===== config.mk =====
export PLATFORM = asap7
export DESIGN_NAME = step_decoder
export DESIGN_NICKNAME = d
export VERILOG_FILES = /design/src/rtl/step_decoder_pkg.sv /design/src/rtl/decoder_n.sv /design/src/rtl/step_decoder.sv
export SDC_FILE = /design/constraint.sdc
export NUM_CORES = 1
export LEC_CHECK = 0
export ABC_AREA = 1
export BUFFER_PORTS_ARGS = -buffer_cell BUFx2_ASAP7_75t_R
export CORE_AREA = 1 1 5.1 5.3
export CORNER = BC
export CTS_BUF_LIST = BUFx4_ASAP7_75t_R BUFx8_ASAP7_75t_R BUFx16f_ASAP7_75t_R
export DETAILED_ROUTE_END_ITERATION = 7
export DIE_AREA = 0 0 6.1 6.3
export PLACE_DENSITY = 0.68
export REMOVE_ABC_BUFFERS = 1
export SLEW_MARGIN = 25
export SYNTH_ARGS = -nofsm -noshare
export SYNTH_HDL_FRONTEND = slang
export SYNTH_SLANG_ARGS = --single-unit

===== constraint.sdc =====
# times in ps, capacitances in fF
create_clock -name clk -period 140 [get_ports clk]
set_clock_uncertainty 10 [all_clocks]
set_input_delay 14 -clock clk [delete_from_list [all_inputs] [get_ports clk]]
set_output_delay 14 -clock clk [all_outputs]
set_load 5 [all_outputs]

===== src/rtl/step_decoder_pkg.sv =====
// Shared definitions for the step decoder: one-hot width macro, legal
// counter-width range and the per-edge action encoding.

`ifndef DECODER_DEFS_DONE
`define DECODER_DEFS_DONE
// One-hot output width for an n-bit select.
`define DEC_W(n) (1<<(n))
`endif

package step_decoder_pkg;

  // Legal range of the select/counter width.
  localparam int SEL_W_MIN = 1;
  localparam int SEL_W_MAX = 5;

  // The single action taken on a clock edge.
  typedef enum logic [1:0] {
    ACT_HOLD = 2'd0,
    ACT_CLR  = 2'd1,
    ACT_LOAD = 2'd2,
    ACT_STEP = 2'd3
  } step_act_e;

  // Resolve the control inputs into one action: clr beats load beats en.
  function automatic step_act_e pick_action(input logic clr,
                                            input logic load,
                                            input logic en);
    step_act_e act;
    if (clr) begin
      act = ACT_CLR;
    end else if (load) begin
      act = ACT_LOAD;
    end else if (en) begin
      act = ACT_STEP;
    end else begin
      act = ACT_HOLD;
    end
    return act;
  endfunction

endpackage


===== src/rtl/decoder_n.sv =====
// Combinational N-to-2**N one-hot decoder with a positive enable.
// Every output is low while en is low.

module decoder_n
  import step_decoder_pkg::*;
#(
  parameter int SEL_W = 3
) (
  output logic [`DEC_W(SEL_W)-1:0] m,
  input  logic [SEL_W-1:0]         S,
  input  logic                     en
);

  for (genvar i = 0; i < `DEC_W(SEL_W); i++) begin : g_line
    assign m[i] = (S == SEL_W'(i)) & en;
  end

endmodule


===== src/rtl/step_decoder.sv =====
// Step counter feeding a one-hot decoder. Produces control-step timing
// lines T0..T(LAST) with load, clear, up/down stepping, a wrap pulse and
// a clamp-error pulse. The one-hot output follows sel combinationally.

module step_decoder
  import step_decoder_pkg::*;
#(
  parameter int SEL_W = 3,
  parameter int LAST  = (1 << SEL_W) - 1
) (
  input  logic                     clk,
  input  logic                     rst_n,
  input  logic                     clr,
  input  logic                     load,
  input  logic [SEL_W-1:0]         load_val,
  input  logic                     en,
  input  logic                     up,
  input  logic                     oe,
  output logic [SEL_W-1:0]         sel,
  output logic [`DEC_W(SEL_W)-1:0] m,
  output logic                     wrap,
  output logic                     err
);

  // Reject parameter sets the counter cannot represent.
  if (SEL_W < SEL_W_MIN || SEL_W > SEL_W_MAX ||
      LAST < 0 || LAST > `DEC_W(SEL_W) - 1) begin : g_param_check
    $error("step_decoder: illegal parameters SEL_W=%0d LAST=%0d", SEL_W, LAST);
  end

  localparam logic [SEL_W-1:0] LAST_V = SEL_W'(LAST);
  localparam logic [SEL_W-1:0] ZERO_V = {SEL_W{1'b0}};
  localparam logic [SEL_W-1:0] ONE_V  = SEL_W'(1);

  step_act_e        act;
  logic [SEL_W-1:0] sel_next;
  logic             wrap_next;
  logic             err_next;

  // Next step and status pulses; the terminal compare happens before the
  // increment/decrement so sel never leaves 0..LAST.
  always_comb begin
    sel_next  = sel;
    wrap_next = 1'b0;
    err_next  = 1'b0;
    act       = pick_action(clr, load, en);
    case (act)
      ACT_CLR: begin
        sel_next = ZERO_V;
      end
      ACT_LOAD: begin
        if (load_val > LAST_V) begin
          sel_next = LAST_V;
          err_next = 1'b1;
        end else begin
          sel_next = load_val;
        end
      end
      ACT_STEP: begin
        if (up) begin
          if (sel == LAST_V) begin
            sel_next  = ZERO_V;
            wrap_next = 1'b1;
          end else begin
            sel_next = sel + ONE_V;
          end
        end else begin
          if (sel == ZERO_V) begin
            sel_next  = LAST_V;
            wrap_next = 1'b1;
          end else begin
            sel_next = sel - ONE_V;
          end
        end
      end
      ACT_HOLD: begin
        sel_next = sel;
      end
      default: begin
        sel_next = ZERO_V;
      end
    endcase
  end

  // Step register and single-cycle wrap/err pulses.
  always_ff @(posedge clk or negedge rst_n) begin
    if (!rst_n) begin
      sel  <= ZERO_V;
      wrap <= 1'b0;
      err  <= 1'b0;
    end else begin
      sel  <= sel_next;
      wrap <= wrap_next;
      err  <= err_next;
    end
  end

  decoder_n #(
    .SEL_W (SEL_W)
  ) u_dec (
    .m  (m),
    .S  (sel),
    .en (oe)
  );

endmodule


# After elaboration in Yosys (flattened, before gate mapping)
# Index checks and enable logic that the tools add are counted.
# word_totals
out_inout_bits	13
elab_cells	35
register_bits	4
# op_classes
n_mux	11
reduce_logical	2
eq_ne	10
add_sub_neg	2
bitwise	8
# ops
operator	n
$eq 3x3->1 const B	4
$mux 3	3
$pmux 3 s3	1
$and 1x1->1	8
$eq 3x2->1 const B	2
$mux 2	3
$eq 2x2->1 const B	2
$mux 1	4
$add 3x1->3 const B	1
$eq 3x1->1 const B	1
$logic_not 3->1	1
$sub 3x1->3 const B	1
$eq 2x1->1 const B	1
$logic_not 2->1	1

# Logic depth before layout (Yosys ltp)
# logic_depth
ltp_word	5
mapped_depth	7
mapped_depth_nobuf	6

# Hierarchy
# From an unflattened synthesis, not the netlist that was laid out.
# hier_totals
hier_cells	64
hier_area_um2	7.348
# modules_own_cells
module	cells_per_inst	n_inst	area_each_um2	seq_area_each_um2
step_decoder	47	1	5.745	1.516
decoder_n	17	1	1.604	0.000

# Worst setup path after synthesis
# Ideal clock, no wire load.
# synth_path
kind	reg-to-output
from	register sel[1]
to	output m[2]
setup_slack_ps	-15.5
n_path_buf	0
path_stages_with_launch	3
required_time_ps	116.0
arrival_time_ps	131.5
path_cell_list	DFFASRHQNx1 -> INVx1 -> AND4x1
# synth_between
elab_chain_len	2
# synth_lines
element	line	text
start: declaration	step_decoder.sv:19	output logic [SEL_W-1:0] sel,
start signal: assignment	step_decoder.sv:92	sel <= sel_next;
$eq 3x2->1	decoder_n.sv:15	assign m[i] = (S == SEL_W'(i)) & en;
$and 1x1->1	decoder_n.sv:15	
end: declaration	step_decoder.sv:20	output logic [`DEC_W(SEL_W)-1:0] m,
# Every way passes these cells.

# Worst setup path after layout
# layout_path
from	register sel[1]
to	output m[7]
# layout_between
elab_chain_len	2
# layout_lines
element	line
$eq 3x3->1	decoder_n.sv:15
$and 1x1->1	decoder_n.sv:15
# Every way passes these cells.

==> out/metrics.cfg <==
[yosys]
synth_cell_type_count = 18
yosysWarnings = 1
syn_avg_cell_area_um2 = 0.107
netlist_top_cells_area = DFFASRHQNx1, AOI21x1, INVx1
syn_area_um2 = 5.91
synth_top_area_share_pct = 25.7
synth_area_leader_cell = DFFASRHQNx1
ys_seq_elements = 4
synth_seq_area_share_pct = 25.7
netlist_instances = 55

[power_and_ir_drop]
leakage_nw = 6.21
ir_drop_uv = 5480
total_power_w = 0.000230
p_per_area_nw_per_um2 = 21500

[cells_and_area]
antenna_cells = 0
layout.nets = 115
fin_area_um2 = 10.7
areaGrowthSynthToFinish_pct = 81.7
drive_gt1_share_pct = 54.4

[sta]
max_freq_mhz = 5920
finalMaxSlewViolations = 0
tightest_slew_ps = 36.6
finalWorstSetupSlack_ps = -29.0
slew_headroom_pct = 88.6
rsz0062_at_grt = yes
setup_viol = 13
hold_slack_ps = 0.224
fin_crit_ps = 169
hold_viol = 0
fin_crit_sh_pct = 121

[worst_hold_path]
hold_path_startpoint = en
holdPathEnd = sel[0]
hold_depth = 4
hold_class = in2reg

[place]
placed_area_um2 = 8.72
io_buffers = 21
dp_hpwl_um = 104
place.gp.congestion = 0.461

[drt]
dr.pass1.iters = 4
wl_m2_um = 40
wl_per_cell_um = 1.00
wl_um = 133
drtIter0Drc = 1
vias = 596
drc = 0
ant_nets = 0
top_layer = M5
route.m3.wl_um = 66
wl_m4_um = 19
avgViaCountPerCell = 4.48

[die]
start_util_pct = 36.0
rows = 15
fp.dieH_um = 6.30
die_area_um2 = 38.4
ios = 23
core_area_um2 = 16.4
die_w_um = 6.10

[run]
drv_cap = 0

[clocking]
htree_levels = 1
insertion_delay_ps = 33
cts_tree = built
ctsLongestPathBuffers = 2
clock-sinks = 4
path_clk_slew_ps = 7
tritoncts.num_buffers = 3
cts_root_buf = BUFx4

[worst_setup_path]
reg2reg_depth = 8
required_ps = 116
arrival_ps = 145
crit_path_max_fanout = 4
start_kind = register
rrSetupSlack_ps = -20
r2r_end = sel[2]
critPathKind = reg2out
end_kind = output port
reg2reg_from = sel[1]

[grt]
first_global_vias = 587
grt_pass1_wl_um = 226
globalRouteOverflowTotal = 0
grt_max_degree = 9
grt_usage_pct = 4.76

[outcome]
violations = negative setup slack
outcome = complete, but fails checks

[metrics by stage]
step / util, % / setup TNS (ps) / worst slack, ps / instances
2_1_floorplan: - / -87.9 / -16.8 / 56
3_3_place_gp: 53.2 / -13.6 / -6.77 / 112
3_5_place_dp: 53.2 / -18.7 / -8.28 / 112
4_1_cts: 65.3 / -282 / -28.9 / 133
5_1_grt: 65.4 / -337 / -32.5 / 133
6_report: 65.4 / -285 / -29.0 / 133
[worst max-delay path: stages (launching register included)]
cell and delay (ps):
DFFASRHQNx1 47, BUFx3 20, NOR2x2 8, AND3x1 18
BUFx3 17
[cell families after synthesis]
kind of cell | synth area share (%)
and+or+nand+nor | 36.8
buffers and inverters | 14.6
AOI/OAI and AO/OA | 21.5
DFF | 25.7
other | 1.48
[cell usage after synthesis (all sizes together)]
cell	n
AND2	1
AOI21	5
AOI22	1
NOR2	5
TIELO	1
AND3	5
NAND2	6
AND4	5
INV	14
OAI21	2
TIEHI	1
DFFASRHQN	4
OA21	3
BUF	2
[report_power, final]
| part | internal, W | switching (W) |
|---|---|---|
| Clock | 0.0000507 | 0.0000166 |
| Sequential | 0.0000363 | 0.00000346 |
| Combinational | 0.0000595 | 0.0000638 |
[cells in the final DEF, fill, tap and decap left out]
| cell type | n |
|---|---|
| OA21x2 | 3 |
| INVx2 | 1 |
| AOI22x1 | 1 |
| AOI21x1 | 5 |
| AND3x1 | 5 |
| AND2x4 | 1 |
| BUFx2 | 21 |
| INVx1 | 12 |
| NOR2x2 | 2 |
| DFFASRHQNx1 | 4 |
| TIEHIx1 | 4 |
| NOR2x1 | 3 |
| TIELOx1 | 1 |
| INVx3 | 1 |
| BUFx6f | 2 |
| BUFx4 | 3 |
| NAND2x2 | 1 |
| AND4x1 | 5 |
| NAND2x1 | 5 |
| OAI21x1 | 2 |
| BUFx3 | 21 |
[layout make-up]
class | count | area (µm²)
fill | 100 | 5.67
timing repair buffer | 44 | 3.66
multi-input combinational | 33 | 3.50
sequential | 4 | 1.52
tap | 30 | 0.875
inverter | 14 | 0.656
clock buffer | 3 | 0.306
tie | 5 | 0.219
[routing by layer]
metal	vias to the layer above	global-route usage (%)
M7	-	0
M6	0	0
M5	0	2.94
M4	11	3.21
M3	32	10.1
M2	288	7.00
M1	265	-
[worst max-delay path by stage]
stage          startpoint      to  slack, ps
2_1_floorplan      sel[0]    m[1]        -17
3_3_place_gp       sel[1]  sel[2]         -7
3_5_place_dp       sel[1]  sel[2]         -8
4_1_cts            sel[1]    m[0]        -29
5_1_grt            sel[1]    m[4]        -33
6_report           sel[1]    m[7]        -29
[flip-flops by register name (all words and copies together), names as in the netlist]
signal,flops
wrap,1
sel,3
[repair_timing]
action / 4_1_cts / 5_1_grt
setup endpoints to repair: 14 / 14
hold buffers: 11 / 0
gates cloned: 0 / 0
setup buffers: 7 / 0
endpoints found under the hold margin: 8 / 0
pin swaps: 3 / 1
gates resized for setup: 14 / 1
(Power assumes the default switching activity.)
